### config.mk
export PLATFORM = asap7
export DESIGN_NAME = dcm_reset_sequencer
export DESIGN_NICKNAME = d
export VERILOG_FILES = /design/src/rtl/dcm_reset_sequencer.sv
export SDC_FILE = /design/constraint.sdc
export NUM_CORES = 1
export LEC_CHECK = 0
export ABC_AREA = 1
export BUFFER_PORTS_ARGS = -buffer_cell BUFx2_ASAP7_75t_R
export CAP_MARGIN = 10
export CORE_MARGIN = 1.5
export CORE_UTILIZATION = 60
export CORNER = BC
export DETAILED_ROUTE_END_ITERATION = 16
export PLACE_DENSITY = 0.84
export SYNTH_ARGS = -nofsm -noshare
export SYNTH_HDL_FRONTEND = slang
export SYNTH_SLANG_ARGS = --single-unit
export TNS_END_PERCENT = 30
### constraint.sdc
# times in ps, capacitances in fF
create_clock -name CLK_50MHz -period 443 [get_ports CLK_50MHz]
set_input_delay 44.3 -clock CLK_50MHz [delete_from_list [all_inputs] [get_ports CLK_50MHz]]
set_output_delay 44.3 -clock CLK_50MHz [all_outputs]
set_load 10 [all_outputs]
### src/rtl/dcm_reset_sequencer.sv
// Power-up reset sequencer for a two-stage DCM chain (50 -> 180 -> 108 MHz).
// Brings up the first DCM, then the second, waits for both locks to be
// continuously stable, and only then releases the downstream system reset.
// Lock loss or lock timeout triggers a full restart. When the retry budget
// is used up, the block parks in a sticky FAULT state until reset.
// The current FSM state is exported on state_dbg for observation.
module dcm_reset_sequencer #(
  parameter int unsigned RST_CYCLES    = 4,
  parameter int unsigned LOCK_TIMEOUT  = 50000,
  parameter int unsigned STABLE_CYCLES = 1024,
  parameter int unsigned MAX_RETRIES   = 8
) (
  input  logic       CLK_50MHz,
  input  logic       reset,
  input  logic       locked0,
  input  logic       locked1,
  output logic       dcm0_rst,
  output logic       dcm1_rst,
  output logic       sys_reset,
  output logic       ready,
  output logic       fault,
  output logic [3:0] retry_count,
  output logic [2:0] state_dbg
);

  // One counter serves both the reset-hold phases and the stability window.
  localparam int unsigned CNT_MAX = (RST_CYCLES > STABLE_CYCLES) ? RST_CYCLES : STABLE_CYCLES;
  localparam int unsigned CNT_W   = $clog2(CNT_MAX + 1);
  localparam int unsigned TMO_W   = $clog2(LOCK_TIMEOUT + 1);

  localparam logic [CNT_W-1:0] RST_LAST    = CNT_W'(RST_CYCLES - 1);
  localparam logic [CNT_W-1:0] STABLE_LAST = CNT_W'(STABLE_CYCLES - 1);
  localparam logic [TMO_W-1:0] TMO_LAST    = TMO_W'(LOCK_TIMEOUT - 1);

  typedef enum logic [2:0] {
    ST_RST0   = 3'd0,
    ST_WAIT0  = 3'd1,
    ST_RST1   = 3'd2,
    ST_WAIT1  = 3'd3,
    ST_STABLE = 3'd4,
    ST_RUN    = 3'd5,
    ST_FAULT  = 3'd6
  } state_e;

  state_e     state_q, state_d;
  logic [CNT_W-1:0] cnt_q, cnt_d;
  logic [TMO_W-1:0] tmo_q, tmo_d;
  logic [3:0] retry_count_q, retry_count_d;
  logic       dcm0_rst_q, dcm0_rst_d;
  logic       dcm1_rst_q, dcm1_rst_d;
  logic       sys_reset_q, sys_reset_d;
  logic       ready_q, ready_d;
  logic       fault_q, fault_d;
  logic       do_retry;

  logic       lk0_meta_q, lk0_meta_d;
  logic       lk0_s_q, lk0_s_d;
  logic       lk1_meta_q, lk1_meta_d;
  logic       lk1_s_q, lk1_s_d;

  // Two-flop synchronizer inputs for the asynchronous LOCKED signals.
  always_comb begin
    lk0_meta_d = locked0;
    lk0_s_d    = lk0_meta_q;
    lk1_meta_d = locked1;
    lk1_s_d    = lk1_meta_q;
  end

  // Synchronizer flops; cleared by reset so stale locks are never trusted.
  always_ff @(posedge CLK_50MHz) begin
    if (reset) begin
      lk0_meta_q <= 1'b0;
      lk0_s_q    <= 1'b0;
      lk1_meta_q <= 1'b0;
      lk1_s_q    <= 1'b0;
    end else begin
      lk0_meta_q <= lk0_meta_d;
      lk0_s_q    <= lk0_s_d;
      lk1_meta_q <= lk1_meta_d;
      lk1_s_q    <= lk1_s_d;
    end
  end

  // Next-state, counters, retry bookkeeping and registered output values.
  always_comb begin
    state_d       = state_q;
    cnt_d         = cnt_q;
    tmo_d         = tmo_q;
    retry_count_d = retry_count_q;
    do_retry      = 1'b0;

    case (state_q)
      ST_RST0: begin
        cnt_d = cnt_q + 1'b1;
        if (cnt_q == RST_LAST) state_d = ST_WAIT0;
      end
      ST_WAIT0: begin
        tmo_d = tmo_q + 1'b1;
        if (lk0_s_q)                state_d  = ST_RST1;
        else if (tmo_q == TMO_LAST) do_retry = 1'b1;
      end
      ST_RST1: begin
        cnt_d = cnt_q + 1'b1;
        if (!lk0_s_q)               do_retry = 1'b1;
        else if (cnt_q == RST_LAST) state_d  = ST_WAIT1;
      end
      ST_WAIT1: begin
        tmo_d = tmo_q + 1'b1;
        // Lock loss and timeout collapse into the same single retry.
        if (!lk0_s_q)               do_retry = 1'b1;
        else if (lk1_s_q)           state_d  = ST_STABLE;
        else if (tmo_q == TMO_LAST) do_retry = 1'b1;
      end
      ST_STABLE: begin
        cnt_d = cnt_q + 1'b1;
        if (!lk0_s_q || !lk1_s_q)      do_retry = 1'b1;
        else if (cnt_q == STABLE_LAST) state_d  = ST_RUN;
      end
      ST_RUN: begin
        if (!lk0_s_q || !lk1_s_q) do_retry = 1'b1;
      end
      ST_FAULT: begin
        state_d = ST_FAULT;
      end
      default: begin
        state_d = ST_FAULT;
      end
    endcase

    if (do_retry) begin
      if ((32'(retry_count_q) + 32'd1) >= MAX_RETRIES) begin
        state_d = ST_FAULT;
      end else begin
        state_d = ST_RST0;
        if (retry_count_q != 4'hF) retry_count_d = retry_count_q + 4'd1;
      end
    end

    // Every phase starts its own timing window from zero.
    if (state_d != state_q) begin
      cnt_d = '0;
      tmo_d = '0;
    end

    // Outputs follow the state being entered so they change on the same edge.
    dcm0_rst_d  = (state_d == ST_RST0) || (state_d == ST_FAULT);
    dcm1_rst_d  = (state_d == ST_RST0) || (state_d == ST_WAIT0) ||
                  (state_d == ST_RST1) || (state_d == ST_FAULT);
    sys_reset_d = (state_d != ST_RUN);
    ready_d     = (state_d == ST_RUN);
    fault_d     = (state_d == ST_FAULT);
  end

  // State, counters and registered outputs; reset restarts the sequence.
  always_ff @(posedge CLK_50MHz) begin
    if (reset) begin
      state_q       <= ST_RST0;
      cnt_q         <= '0;
      tmo_q         <= '0;
      retry_count_q <= 4'd0;
      dcm0_rst_q    <= 1'b1;
      dcm1_rst_q    <= 1'b1;
      sys_reset_q   <= 1'b1;
      ready_q       <= 1'b0;
      fault_q       <= 1'b0;
    end else begin
      state_q       <= state_d;
      cnt_q         <= cnt_d;
      tmo_q         <= tmo_d;
      retry_count_q <= retry_count_d;
      dcm0_rst_q    <= dcm0_rst_d;
      dcm1_rst_q    <= dcm1_rst_d;
      sys_reset_q   <= sys_reset_d;
      ready_q       <= ready_d;
      fault_q       <= fault_d;
    end
  end

  assign dcm0_rst    = dcm0_rst_q;
  assign dcm1_rst    = dcm1_rst_q;
  assign sys_reset   = sys_reset_q;
  assign ready       = ready_q;
  assign fault       = fault_q;
  assign retry_count = retry_count_q;
  assign state_dbg   = state_q;

endmodule

### asap7_excerpts/config.mk
# Excerpt of asap7/config.mk
# The design's config.mk overrides what is set with ?=.
export DONT_USE_CELLS          = *x1p*_ASAP7* *xp*_ASAP7*
export DONT_USE_CELLS          += SDF* ICG*
export IO_PLACER_H             ?= M4
export IO_PLACER_V             ?= M5
export PLACE_DENSITY ?= 0.60
export MIN_ROUTING_LAYER       ?= M2
export MIN_CLK_ROUTING_LAYER   ?= M4
export MAX_ROUTING_LAYER       ?= M7
### asap7_excerpts/tech.lef
# Excerpt of asap7/lef/asap7_tech_1x_201209.lef
LAYER M1
  TYPE ROUTING ;
  DIRECTION VERTICAL ;
  PITCH 0.036 ;
  WIDTH 0.018 ;
END M1
LAYER M2
  TYPE ROUTING ;
  DIRECTION HORIZONTAL ;
  WIDTH 0.018 ;
  PITCH 0.045 0.036 ;
END M2
LAYER M3
  TYPE ROUTING ;
  DIRECTION VERTICAL ;
  PITCH 0.036 ;
  WIDTH 0.018 ;
END M3
LAYER M4
  TYPE ROUTING ;
  DIRECTION HORIZONTAL ;
  PITCH 0.048 ;
  WIDTH 0.024 ;
END M4
LAYER M5
  TYPE ROUTING ;
  DIRECTION VERTICAL ;
  PITCH 0.048 ;
  WIDTH 0.024 ;
END M5
LAYER M6
  TYPE ROUTING ;
  DIRECTION HORIZONTAL ;
  PITCH 0.064 ;
  WIDTH 0.032 ;
END M6
LAYER M7
  TYPE ROUTING ;
  DIRECTION VERTICAL ;
  PITCH 0.064 ;
  WIDTH 0.032 ;
  TYPE ROUTING ;
  DIRECTION VERTICAL ;
END M7
# Excerpt of asap7/lef/asap7sc7p5t_28_R_1x_220121a.lef
SITE asap7sc7p5t
  CLASS CORE ;
  SIZE 0.054 BY 0.270 ;
END asap7sc7p5t
### asap7_excerpts/setRC.tcl
# Excerpt of asap7/setRC.tcl
# Resistance in kohm and capacitance in fF, per um of wire. Final timing uses extracted values instead.
set_layer_rc -layer M2 -resistance 4.62311E-02 -capacitance 1.84542E-01
set_layer_rc -layer M3 -resistance 3.63251E-02 -capacitance 1.53955E-01
set_layer_rc -layer M4 -resistance 2.03083E-02 -capacitance 1.89434E-01
set_layer_rc -layer M5 -resistance 1.93005E-02 -capacitance 1.71593E-01
set_layer_rc -layer M6 -resistance 1.18619E-02 -capacitance 1.76146E-01
set_layer_rc -layer M7 -resistance 1.25311E-02 -capacitance 1.47030E-01
set_wire_rc -signal -resistance 3.23151E-02 -capacitance 1.73323E-01
set_wire_rc -clock -resistance 5.13971E-02 -capacitance 1.44549E-01
### asap7_excerpts/cells.lib
/* An excerpt, not the whole library; the values are those that the flow read. Cells: for some kinds
   of gate, the type with the most instances after synthesis (run 1). Some cells of the worst setup
   path after synthesis (run 1) are included. Some of that path's arcs have their delay table, with
   only the index points near the path's slews and loads. Where several tables fit an arc's edges,
   the slowest sets its delay; tables that set no delay on this path are left out. All files have
   the units and conditions of the first. Other cells, attributes and tables are omitted. */
/* asap7/lib/NLDM/asap7sc7p5t_INVBUF_RVT_FF_nldm_220122.lib.gz */
library (asap7sc7p5t_INVBUF_RVT_FF_nldm_211120) {
  delay_model : table_lookup;
  capacitive_load_unit (1,ff);
  leakage_power_unit : "1pW";
  time_unit : "1ps";
  voltage_unit : "1V";
  nom_temperature : 0;
  nom_voltage : 0.77;
  operating_conditions (PVT_0P77V_0C) {
    process : 1;
    temperature : 0;
    voltage : 0.77;
  }
  lu_table_template (delay_template_7x7_x1) {
    variable_1 : input_net_transition;
    variable_2 : total_output_net_capacitance;
  }
  cell (INVx1_ASAP7_75t_R) {
    area : 0.04374;
    leakage_power () {
      value : 32.6162;
    }
    pin (Y) {
      direction : output;
      function : "!A";
    }
    pin (A) {
      direction : input;
      capacitance : 0.683716;
    }
  }
  cell (INVx8_ASAP7_75t_R) {
    area : 0.1458;
    pin (Y) {
      direction : output;
      function : "!A";
      timing () {
        related_pin : "A";
        timing_sense : negative_unate;
        timing_type : combinational;
        cell_fall (delay_template_7x7_x1) {
          index_1 ("10, 20, 40");
          index_2 ("11.52, 23.04");
          values ( \
            "8.15963, 11.6302", \
            "10.2705, 14.617", \
            "13.0636, 18.8687" \
          );
        }
      }
    }
    pin (A) {
      direction : input;
      capacitance : 5.12139;
    }
  }
}
/* asap7/lib/NLDM/asap7sc7p5t_SIMPLE_RVT_FF_nldm_211120.lib.gz */
library (asap7sc7p5t_SIMPLE_RVT_FF_nldm_250407) {
  lu_table_template (delay_template_7x7) {
    variable_1 : input_net_transition;
    variable_2 : total_output_net_capacitance;
  }
  cell (AND3x1_ASAP7_75t_R) {
    area : 0.08748;
    pin (Y) {
      direction : output;
      function : "(A * B * C)";
      timing () {
        related_pin : "A";
        timing_sense : positive_unate;
        timing_type : combinational;
        cell_rise (delay_template_7x7) {
          index_1 ("10, 20, 40, 80");
          index_2 ("1.44, 2.88");
          values ( \
            "19.9042, 24.3472", \
            "22.4517, 26.9087", \
            "25.891, 30.4629", \
            "30.7526, 35.2763" \
          );
        }
      }
    }
    pin (A) {
      direction : input;
      capacitance : 0.653322;
    }
    pin (B) {
      direction : input;
      capacitance : 0.612447;
    }
    pin (C) {
      direction : input;
      capacitance : 0.645417;
    }
  }
  cell (NOR2x1_ASAP7_75t_R) {
    area : 0.08748;
    cell_leakage_power : 45.8729;
    leakage_power () {
      value : 45.8729;
    }
    pin (Y) {
      direction : output;
      function : "(!A * !B)";
    }
    pin (A) {
      direction : input;
      capacitance : 1.08944;
    }
    pin (B) {
      direction : input;
      capacitance : 1.10419;
    }
  }
  cell (XOR2x1_ASAP7_75t_R) {
    area : 0.17496;
    pin (Y) {
      direction : output;
      function : "(A * !B) + (!A * B)";
      timing () {
        related_pin : "A";
        timing_sense : positive_unate;
        timing_type : combinational;
        when : "!B";
        cell_rise (delay_template_7x7) {
          index_1 ("10, 20");
          index_2 ("0.72, 1.44, 2.88, 5.76");
          values ( \
            "14.3299, 16.3972, 20.2987, 27.8126", \
            "16.7442, 18.8103, 22.7048, 30.224" \
          );
        }
      }
    }
    pin (A) {
      direction : input;
      capacitance : 1.70045;
    }
    pin (B) {
      direction : input;
      capacitance : 1.69692;
    }
  }
}
/* asap7/lib/NLDM/asap7sc7p5t_SEQ_RVT_FF_nldm_220123.lib */
library (asap7sc7p5t_SEQ_RVT_FF_nldm_220123) {
  lu_table_template (delay_template_7x7) {
    variable_1 : input_net_transition;
    variable_2 : total_output_net_capacitance;
  }
  cell (DFFHQNx1_ASAP7_75t_R) {
    area : 0.2916;
    leakage_power () {
      value : 150.698;
    }
    pin (QN) {
      direction : output;
      function : "IQN";
      timing () {
        related_pin : "CLK";
        timing_sense : non_unate;
        timing_type : rising_edge;
        cell_rise (delay_template_7x7) {
          index_1 ("5, 10");
          index_2 ("0.72, 1.44, 2.88");
          values ( \
            "33.7549, 37.0862, 42.5329", \
            "35.3278, 38.6193, 44.0722" \
          );
        }
      }
    }
    pin (CLK) {
      direction : input;
      capacitance : 0.52201;
    }
    pin (D) {
      direction : input;
      capacitance : 0.62135;
    }
    ff (IQN,IQNN) {
      clocked_on : "CLK";
      next_state : "!D";
    }
  }
}
### Use of the excerpt's cells after synthesis (run 1)

Cells by type
* NOR2x1: number 55, area of all instances 4.811 um^2
* INVx1: number 45, area of all instances 1.968 um^2
* DFFHQNx1: number 43, area of all instances 12.539 um^2
* AND3x1: number 8, area of all instances 0.700 um^2
* INVx8: number 2, area of all instances 0.292 um^2
* XOR2x1: number 1, area of all instances 0.175 um^2
* other types (26): number 147, area of all instances 17.102 um^2
* total: number 301, area of all instances 37.587 um^2

### Slew, load and delay along the worst setup path after synthesis (run 1)

No wires, ideal clock.

* kind: register to register
* clock arrival at the launching flip-flop: 0.0 ps

Arcs
* DFFHQNx1: timing arc CLK to QN, edge in and out rise to rise, input slew 0.0 ps, fanout 1, load capacitance 1.33 fF, arc delay 35.1 ps, arrival at the output 35.1 ps
* BUFx6f: timing arc A to Y, edge in and out rise to rise, input slew 16.7 ps, fanout 6, load capacitance 9.75 fF, arc delay 18.2 ps, arrival at the output 53.2 ps
* INVx8: timing arc A to Y, edge in and out rise to fall, input slew 13.3 ps, fanout 6, load capacitance 15.27 fF, arc delay 10.1 ps, arrival at the output 63.3 ps
* NOR2x2: timing arc B to Y, edge in and out fall to rise, input slew 13.4 ps, fanout 9, load capacitance 7.89 fF, arc delay 17.3 ps, arrival at the output 80.6 ps
* AND3x1: timing arc A to Y, edge in and out rise to rise, input slew 30.7 ps, fanout 2, load capacitance 1.91 fF, arc delay 25.8 ps, arrival at the output 106.3 ps
* INVx1: timing arc A to Y, edge in and out rise to fall, input slew 16.4 ps, fanout 1, load capacitance 1.22 fF, arc delay 8.6 ps, arrival at the output 114.9 ps
* OAI21x1: timing arc A1 to Y, edge in and out fall to rise, input slew 10.2 ps, fanout 4, load capacitance 5.82 fF, arc delay 22.3 ps, arrival at the output 137.2 ps
* NOR2x2: timing arc B to Y, edge in and out rise to fall, input slew 39.2 ps, fanout 2, load capacitance 2.64 fF, arc delay 14.0 ps, arrival at the output 151.2 ps
* NAND2x2: timing arc A to Y, edge in and out fall to rise, input slew 17.8 ps, fanout 3, load capacitance 3.38 fF, arc delay 14.6 ps, arrival at the output 165.8 ps
* XOR2x1: timing arc A to Y, edge in and out rise to rise, input slew 17.3 ps, fanout 1, load capacitance 2.62 fF, arc delay 21.4 ps, arrival at the output 187.2 ps
* NAND3x2: timing arc C to Y, edge in and out rise to fall, input slew 25.6 ps, fanout 9, load capacitance 11.63 fF, arc delay 20.2 ps, arrival at the output 207.4 ps
* BUFx12f: timing arc A to Y, edge in and out fall to fall, input slew 33.5 ps, fanout 10, load capacitance 21.24 fF, arc delay 24.2 ps, arrival at the output 231.6 ps
* AOI21x1: timing arc B to Y, edge in and out fall to rise, input slew 14.9 ps, fanout 1, load capacitance 0.62 fF, arc delay 9.9 ps, arrival at the output 241.5 ps

* arrival: 241.5 ps
* data required time: 428.0 ps
* setup slack: 186.5 ps

==> results of run 1 <==
[layer usage]
| metal | track usage [%] | part of all wire [%] | vias up |
|---|---|---|---|
| M7 | 0 | 0 | - |
| M6 | 0 | 0 | 0 |
| M1 | - | - | 951 |
| M4 | 1.56 | 4.9 | 17 |
| M5 | 1.58 | 2.7 | 0 |
| M3 | 10.5 | 48 | 56 |
| M2 | 12.0 | 44 | 1114 |
[cells by family after synthesis]
family          count (synthesis)  synth area share, %
compound gates                 37                 10.2
xor+xnor                       19                 8.15
buf+inv                        56                 8.81
flops                          43                 33.4
simple gates                  146                 39.5
[final timing paths]
path	from	end	depth (start not counted)
max	state_dbg[1]$_SDFF_PP0_	tmo_q[14]$_SDFFE_PP0P_	11
min	locked1	lk1_meta_q$_SDFF_PP0_	2
max reg2reg	state_dbg[1]$_SDFF_PP0_	tmo_q[14]$_SDFFE_PP0P_	11
min reg2reg	lk1_meta_q$_SDFF_PP0_	lk1_s_q$_SDFF_PP0_	1
[cell type report]
cell class | instances | area share, %
clock buffers | 8 | 2.56
inverters | 49 | 5.88
multi-input cells | 202 | 53.8
flip-flops and latches | 43 | 31.0
well taps | 56 | 4.04
repair buffers | 15 | 2.71
[power breakdown]
part | switching (mW) | leakage (nW) | internal, mW | total, mW
Clock | 0.0493 | 0.848 | 0.0561 | 0.105
Sequential | 0.0112 | 6.95 | 0.161 | 0.172
Combinational | 0.0857 | 17.9 | 0.0410 | 0.127
Total | 0.146 | 25.7 | 0.258 | 0.404
[worst max-delay path: stages (launching register included)]
cell	delay (ps)
DFFHQNx1	72
INVx8	11
NAND2x1	14
NOR2x1	9
AO21x1	20
INVx1	10
OAI21x1	19
NOR2x2	14
NAND2x2	10
XOR2x1	22
NAND3x2	69
NOR2x1	24
[cells in the mapped netlist (2+ instances only)]
| cell | n |
|---|---|
| NOR2x1 | 55 |
| INVx1 | 45 |
| DFFHQNx1 | 43 |
| NAND2x1 | 33 |
| XOR2x2 | 17 |
| AO21x1 | 15 |
| NOR2x2 | 12 |
| AND2x2 | 11 |
| OAI21x1 | 9 |
| AND3x1 | 8 |
| NAND3x1 | 8 |
| AOI21x1 | 7 |
| NOR3x1 | 4 |
| OA21x2 | 4 |
| OR2x2 | 4 |
| BUFx6f | 3 |
| OR4x1 | 3 |
| AND4x1 | 2 |
| BUFx2 | 2 |
| INVx2 | 2 |
| INVx8 | 2 |
| OA211x2 | 2 |
[registers in the layout, indices dropped and copies added (netlist names), 3 cells and up]
register and cells:
cnt_q 11, state_dbg 3, tmo_q 16, retry_count 4
[per-stage QoR]
step                utilization, %  instances  setup slack (ps)  power (mW)
finish                        67.8        373               121       0.404
global route                  67.8        373               114       0.413
CTS                           67.8        373               130       0.406
detailed placement            66.1        365               128       0.305
global placement              66.1        365               133       0.304
floorplan                        -        301               187       0.307
==> flow_summary.json, run 1 <==
{
  "total_m3_wirelength_after_detailed_routing_um": 232,
  "layout_min_cycle_time_ps": 322,
  "drt_pass1_iterations": 2,
  "synth-seq-cells": 43,
  "synth_sequential_area_ratio_pct": 33.4,
  "finish.instance_area_um2": 40.4,
  "seqCellArea_um2": 12.5,
  "max_cap_violations": 0,
  "clkLatencyLatePin_ps": 41,
  "insertedDiodeCount": 0,
  "kind_of_end_point_of_the_critical_path": "flip-flop",
  "worst_setup_path_start_kind": "flip-flop",
  "floorplan.initialDensity_pct": 63.1,
  "synthesis.area_per_instance_um2": 0.125,
  "slew-limit-headroom_pct": 47.6,
  "ctsRootBufferMaster": "BUFx2",
  "post-route-drc-count": 0,
  "skew_ps": 4.51,
  "place.gp.congestion": 0.529,
  "place_hpwl_um": 385,
  "cellPowerDensity_nw_per_um2": 10000,
  "layout.nets": 320,
  "detail-route-antenna-nets": 0,
  "tritoncts": "done",
  "placed_area_um2": 39.4,
  "postSynth.topFlopCell": "DFFHQNx1",
  "die_y_um": 10.9,
  "timing.reg2reg.setup_slack_ps": 121,
  "crit_required_ps": 479,
  "first_iter_violations": 28,
  "setup-tns-final_ps": 0,
  "rsz_0062_raised_after_global_routing": "false",
  "cts.repair_timing.setup_buffer_count": 0,
  "clk_path_buf_depth": 2,
  "area_delta_synth_final_pct": 7.53,
  "synthCells": 301,
  "post-synth-top-area-cell": "DFFHQNx1",
  "die_extent_in_x_um": 10.9,
  "synth_largest_type_area_fraction_pct": 33.4,
  "post_drt_wl_per_cell_um": 1.30,
  "hold_buffers": 0,
  "netlist_top_cells_area": "DFFHQNx1 (33%), NOR2x1 (13%), NAND2x1 (7.7%), XOR2x2 (7.3%), INVx1 (5.2%)",
  "totalWireLength_um": 485,
  "ioPinCount": 16,
  "grt_start_max_net_pins": 28,
  "layout.filler_cells": 314,
  "final_min_period_over_clock_period_pct": 72.6,
  "number_of_vias_per_cell_after_detailed_routing": 5.73,
  "m2_length_um": 215,
  "clk_pin_slew_worst_paths_ps": 31,
  "critPathMaxFanout": 27,
  "layout_cell_share_with_drive_strength_beyond_1_pct": 25.9,
  "yosysUniqueCellTypes": 32,
  "vias": 2138,
  "crit_arrival_ps": 357,
  "timing_max_transition_violations_final": 0,
  "grt_first_pass_wirelength_um": 865,
  "timing.setup.critical_path_class": "flip-flop to flip-flop",
  "number_of_hold_violations_in_the_final_report": 0,
  "grt_usage_pct": 5.28,
  "core_region_area_um2": 59.6,
  "power_leakage_nw": 25.7,
  "port_buffers": 15,
  "largest_voltage_drop_on_the_vdd_net_uv": 2470,
  "hold_ws_ps": 11.5,
  "clock_sink_count": 43,
  "grt_overflow": 0,
  "hold_path_class": "input port to flip-flop",
  "synth_area_um2": 37.6,
  "status": "finished, final reports clean",
  "cts.htree.levels": 2,
  "top_library_cells_by_usage_in_the_layout_fill_and_taps_aside": "NOR2x1 (55), INVx1 (45), DFFHQNx1 (43), NAND2x1 (33), BUFx2 (20)",
  "worst_pin_slew_ps": 168,
  "m4_wl_um": 24,
  "share_of_synthesized_registers_carrying_an_async_set_or_reset_pct": 0,
  "mostFrequentLayoutCell": "NOR2x1",
  "numCtsBuffers": 5,
  "die-area_um2": 119,
  "multiInputGateArea_um2": 21.7,
  "report.final.setup_viol": 0,
  "core.rowCount": 28,
  "achievable-frequency_mhz": 3110,
  "ys.warnings.count": 1,
  "post_cts.resized_instances": 0,
  "mappedNetlistNets": 305,
  "first_global_vias": 2117
}
Power figures use the tool's default switching activity.
==> run 2, diff against run 1 <==
--- a/config.mk
+++ b/config.mk
@@ -9,10 +9,10 @@
 export BUFFER_PORTS_ARGS = -buffer_cell BUFx2_ASAP7_75t_R
 export CAP_MARGIN = 10
 export CORE_MARGIN = 1.5
-export CORE_UTILIZATION = 60
+export CORE_UTILIZATION = 55
 export CORNER = BC
 export DETAILED_ROUTE_END_ITERATION = 16
-export PLACE_DENSITY = 0.84
+export PLACE_DENSITY = 0.81
 export SYNTH_ARGS = -nofsm -noshare
 export SYNTH_HDL_FRONTEND = slang
 export SYNTH_SLANG_ARGS = --single-unit
==> constraint.sdc (replaced) <==
# times in ps, capacitances in fF
create_clock -name CLK_50MHz -period 260 [get_ports CLK_50MHz]
set_input_delay 26 -clock CLK_50MHz [delete_from_list [all_inputs] [get_ports CLK_50MHz]]
set_output_delay 26 -clock CLK_50MHz [all_outputs]
set_load 10 [all_outputs]
==> flow_summary.json, run 2 (synthesized netlist as in run 1, its figures left out) <==
{
  "area_delta_synth_final_pct": 15.5,
  "cellPowerDensity_nw_per_um2": 17000,
  "total_m3_wirelength_after_detailed_routing_um": 274,
  "number_of_vias_per_cell_after_detailed_routing": 5.69,
  "layout_min_cycle_time_ps": 254,
  "top_library_cells_by_usage_in_the_layout_fill_and_taps_aside": "NOR2x1 (55), INVx1 (45), DFFHQNx1 (41), NAND2x1 (31)",
  "first_iter_violations": 20,
  "top_register": "tmo_q",
  "totalWireLength_um": 528,
  "clkLatencyLatePin_ps": 43,
  "timing.reg2reg.setup_slack_ps": 6,
  "grt_usage_pct": 5.57,
  "critical-path-top-cell-by-count": "NOR2x2",
  "placed_area_um2": 40.8,
  "critical_path.top_delay_family": "simple AND/OR/NAND/NOR gates",
  "status": "finished, final reports clean",
  "core_region_area_um2": 66.5,
  "slew-limit-headroom_pct": 83.9,
  "skew_ps": 4.88,
  "critPathMaxFanout": 17,
  "grt_start_max_net_pins": 18,
  "post-route-drc-count": 0,
  "dpl.cell_count": 383,
  "cts.htree.levels": 2,
  "floorplan.initialDensity_pct": 56.5,
  "post_drt_wl_per_cell_um": 1.30,
  "ioPinCount": 16,
  "detail-route-antenna-nets": 0,
  "finish.instance_area_um2": 43.4,
  "largest_voltage_drop_on_the_vdd_net_uv": 5800,
  "place.gp.congestion": 0.508,
  "hold_ws_ps": 3.99,
  "max_cap_violations": 0,
  "die_extent_in_x_um": 11.3,
  "crit_path_cell_trace": "INVx8 > NOR2x2 > AND3x1 > INVx1 > OAI21x1 > NOR2x2 > NAND2x2 > XOR2x1 > NAND3x2 > BUFx12f > NOR2x1",
  "hold_path_class": "input port to flip-flop",
  "crit_required_ps": 292,
  "first_global_vias": 2247,
  "crit_arrival_ps": 286,
  "worst_setup_path_start_kind": "flip-flop",
  "tritoncts": "done",
  "port_buffers": 15,
  "kind_of_end_point_of_the_critical_path": "flip-flop",
  "crit_slowest_cell": "DFFHQNx2",
  "insertedDiodeCount": 0,
  "numCtsBuffers": 5,
  "mostFrequentLayoutCell": "NOR2x1",
  "layout.nets": 348,
  "final_min_period_over_clock_period_pct": 97.6,
  "achievable-frequency_mhz": 3940,
  "grt_overflow": 0,
  "grt_first_pass_wirelength_um": 925,
  "report.final.setup_viol": 0,
  "m4_wl_um": 25,
  "timing_max_transition_violations_final": 0,
  "clk_pin_slew_worst_paths_ps": 34,
  "critPathBufInv": 3,
  "final_cell_count_no_fill": 405,
  "rsz_0062_raised_after_global_routing": "true",
  "core.rowCount": 30,
  "largest_reg_flops": 16,
  "clk_path_buf_depth": 2,
  "die-area_um2": 127,
  "number_of_hold_violations_in_the_final_report": 0,
  "timing.setup.critical_path_class": "flip-flop to flip-flop",
  "drt_pass1_iterations": 2,
  "die_y_um": 11.3,
  "ctsRootBufferMaster": "BUFx2",
  "layout_cell_share_with_drive_strength_beyond_1_pct": 33.0,
  "clock_sink_count": 43,
  "vias": 2303,
  "place_hpwl_um": 412,
  "power_leakage_nw": 29.8,
  "worst_pin_slew_ps": 51.5,
  "max_stage_delay_ps": 60,
  "m2_length_um": 217,
  "totalPowerFinal_uw": 740
}
==> run 2: path summary, 6_finish.rpt <==
kind         cells past startpoint                     to               startpoint
min reg2reg                      1     lk1_s_q$_SDFF_PP0_    lk1_meta_q$_SDFF_PP0_
max                             11  tmo_q[3]$_SDFFE_PP0P_  state_dbg[2]$_SDFF_PP0_
min                              3  lk0_meta_q$_SDFF_PP0_                  locked0
max reg2reg                     11  tmo_q[3]$_SDFFE_PP0P_  state_dbg[2]$_SDFF_PP0_
==> run 2: repair_timing <==
action,in CTS,in global routing
setup endpoints to repair,8,18
pin swaps,0,7
resized for setup,1,5
hold buffers,3,0
setup buffers,0,11
endpoints found under the hold margin,6,0
==> run 2: worst min-delay path, stage by stage <==
cell and delay (ps):
BUFx2 10, BUFx2 12, AND2x2 12
==> run 2: metal layers <==
metal	global-route usage [%]	part of all wire, %	up-vias
M1	-	-	1006
M2	11.8	41	1211
M3	12.1	52	68
M4	1.67	4.7	18
M5	1.36	2.1	0
M6	0	0	0
M7	0	0	-
==> run 2: final cells by class <==
class,instances,area [um^2]
fill,340,23.1
multi-input combinational,202,21.9
sequential,43,12.6
clock inverter,2,0.204
tap,60,1.75
inverter,49,2.38
timing repair buffer,43,3.85
clock buffer,6,0.802
==> run 2: through the flow <==
step                      setup TNS, ps  setup WS [ps]  util (%)
after floorplan                       0           3.51         -
after global routing              -23.8          -2.94      65.3
after detailed placement              0           3.61      61.4
after CTS                             0           4.08      63.3
after global placement                0           6.91      61.4
final                                 0           6.17      65.3
==> run 2: power breakdown <==
group          leakage [nW]  switching, mW  internal, mW
Combinational          22.0          0.160         0.111
Clock                 0.837         0.0938        0.0847
Sequential             7.04         0.0155         0.274
==> run 3, diff against run 2 <==
--- a/config.mk
+++ b/config.mk
@@ -9,10 +9,11 @@
 export BUFFER_PORTS_ARGS = -buffer_cell BUFx2_ASAP7_75t_R
 export CAP_MARGIN = 10
 export CORE_MARGIN = 1.5
-export CORE_UTILIZATION = 55
+export CORE_UTILIZATION = 60
 export CORNER = BC
 export DETAILED_ROUTE_END_ITERATION = 16
-export PLACE_DENSITY = 0.81
+export HOLD_SLACK_MARGIN = 10.0
+export PLACE_DENSITY = 0.84
 export SYNTH_ARGS = -nofsm -noshare
 export SYNTH_HDL_FRONTEND = slang
 export SYNTH_SLANG_ARGS = --single-unit
==> constraint.sdc (replaced) <==
# times in ps, capacitances in fF
create_clock -name CLK_50MHz -period 310 [get_ports CLK_50MHz]
set_input_delay 31 -clock CLK_50MHz [delete_from_list [all_inputs] [get_ports CLK_50MHz]]
set_output_delay 31 -clock CLK_50MHz [all_outputs]
set_load 10 [all_outputs]
==> flow_summary.json, run 3 (synthesized netlist as in run 1, its figures left out) <==
{
  "status": "finished, final reports clean",
  "r2r-end": "tmo_q[13]$_SDFFE_PP0P_",
  "die_extent_in_x_um": 10.9,
  "largest_reg_flops": 16,
  "critical_path.top_delay_family": "simple AND/OR/NAND/NOR gates",
  "layout_setup_ws_ps": 32.5,
  "drt_pass1_iterations": 2,
  "clock_sink_count": 43,
  "crit_arrival_ps": 310,
  "clk_pin_slew_worst_paths_ps": 31,
  "layout_min_cycle_time_ps": 278,
  "worstSetupPathDepth": 10,
  "hold_ws_ps": 22.1,
  "number_of_hold_violations_in_the_final_report": 0,
  "detail-route-antenna-nets": 0,
  "rsz_0062_raised_after_global_routing": "false",
  "ioPinCount": 16,
  "die_y_um": 10.9,
  "seqCellArea_um2": 12.5,
  "mostFrequentLayoutCell": "NOR2x1",
  "first_global_vias": 2149,
  "numCtsBuffers": 5,
  "critPathBufInv": 2,
  "final_min_period_over_clock_period_pct": 89.5,
  "achievable-frequency_mhz": 3600,
  "hold_path_class": "input port to flip-flop",
  "place_hpwl_um": 407,
  "timing.setup.critical_path_class": "flip-flop to flip-flop",
  "multiInputGateArea_um2": 21.7,
  "place_ws_ps": 34.8,
  "grt_usage_pct": 5.56,
  "max_cap_violations": 0,
  "max_stage_delay_ps": 68,
  "grt_overflow": 0,
  "critPathMaxFanout": 9,
  "timing.critical_path.to": "tmo_q[13]$_SDFFE_PP0P_",
  "core_region_area_um2": 59.6,
  "post_drt_wl_per_cell_um": 1.28,
  "layout.filler_cells": 309,
  "kind_of_end_point_of_the_critical_path": "flip-flop",
  "clk_path_buf_depth": 2,
  "floorplan.initialDensity_pct": 63.1,
  "crit_path_cell_trace": "INVx8 > NOR2x2 > INVx1 > NOR3x1 > NAND3x1 > NOR3x1 > NAND3x1 > NOR2x1 > XOR2x2 > NOR2x1",
  "largest_voltage_drop_on_the_vdd_net_uv": 3780,
  "clkLatencyLatePin_ps": 41,
  "reg2regPathDepth": 10,
  "skew_ps": 4.54,
  "regToRegStartpoint": "state_dbg[2]$_SDFF_PP0_",
  "top_library_cells_by_usage_in_the_layout_fill_and_taps_aside": "NOR2x1 (55), INVx1 (45), DFFHQNx1 (43), NAND2x1 (33), BUFx2 (26)",
  "timing_max_transition_violations_final": 0,
  "first_iter_violations": 21,
  "core.rowCount": 28,
  "crit_slowest_cell": "DFFHQNx1",
  "post-route-drc-count": 0,
  "slew-limit-headroom_pct": 78.2,
  "place.gp.congestion": 0.534,
  "cellPowerDensity_nw_per_um2": 13800,
  "number_of_vias_per_cell_after_detailed_routing": 5.88,
  "layout_cell_share_with_drive_strength_beyond_1_pct": 28.1,
  "worst_setup_path_start_kind": "flip-flop",
  "vias": 2253,
  "top_register": "tmo_q",
  "totalWireLength_um": 492,
  "grt_start_max_net_pins": 15,
  "ctsRootBufferMaster": "BUFx2",
  "layout.nets": 330,
  "port_buffers": 15,
  "tritoncts": "done",
  "timing.reg2reg.setup_slack_ps": 32,
  "finalCoreUtilization_pct": 68.9,
  "cts.repair_timing.setup_buffer_count": 0,
  "die-area_um2": 119,
  "crit_path_start": "state_dbg[2]$_SDFF_PP0_",
  "grt_first_pass_wirelength_um": 889,
  "worst_pin_slew_ps": 69.9,
  "area_delta_synth_final_pct": 9.23,
  "insertedDiodeCount": 0,
  "crit_required_ps": 342,
  "report.final.setup_viol": 0,
  "setup-tns-final_ps": 0,
  "cts.htree.levels": 2,
  "power_leakage_nw": 26.2
}
[run 3: how the worst min path moves through the flow]
stage / startpoint / end / cells past startpoint
global placement: lk0_meta_q$_SDFF_PP0_ / lk0_s_q$_SDFF_PP0_ / 1
floorplan: lk0_meta_q$_SDFF_PP0_ / lk0_s_q$_SDFF_PP0_ / 1
global route: locked1 / lk1_meta_q$_SDFF_PP0_ / 4
CTS: reset / lk0_s_q$_SDFF_PP0_ / 3
detailed placement: lk0_meta_q$_SDFF_PP0_ / lk0_s_q$_SDFF_PP0_ / 1
finish: locked1 / lk1_meta_q$_SDFF_PP0_ / 4
[run 3: area by class of cell]
cell class / count / area share, %
Clock buffer: 6 / 1.46
Clock inverter: 2 / 0.426
Inverter: 49 / 5.79
Multi-Input combinational cell: 202 / 52.9
Sequential cell: 43 / 30.5
Tap cell: 56 / 3.98
Timing Repair Buffer: 25 / 4.87
[run 3: stage by stage]
step                total power, mW  area, um^2  instances
finish                        0.567        41.1        383
global route                  0.585        41.1        383
CTS                           0.570        41.0        382
detailed placement            0.454        39.8        369
global placement              0.453        39.8        369
floorplan                     0.438        37.6        301
[run 3: report_power, final]
part | internal (mW) | switching, mW | leakage [nW]
combinational | 0.0741 | 0.128 | 18.7
sequential | 0.230 | 0.0142 | 6.95
clock | 0.0487 | 0.0726 | 0.576
total | 0.353 | 0.215 | 26.2
[run 3: metal layers]
metal / part of all wire (%) / GRT usage (%) / up-vias / wire [um]
M4: 5.9 / 1.56 / 17 / 29
M1: - / - / 970 / -
M3: 48 / 10.9 / 68 / 238
M6: 0 / 0 / 0 / 0
M2: 43 / 12.7 / 1198 / 210
M7: 0 / 0 / - / 0
M5: 2.6 / 1.82 / 0 / 13
[run 3: what timing repair did]
action                                  in CTS  in global routing
endpoints found under the hold margin        7                  2
hold buffers                                 5                  1
gates resized for setup                      0                  0
endpoints found under the setup margin       0                  0
[run 3: worst register-to-register path, delay by kind of cell (launching register included)]
family / cells / stage delay [ps]
buffers and inverters: 2 / 37
DFF: 1 / 68
and+or+nand+nor: 7 / 139
xor gates and xnor gates: 1 / 25
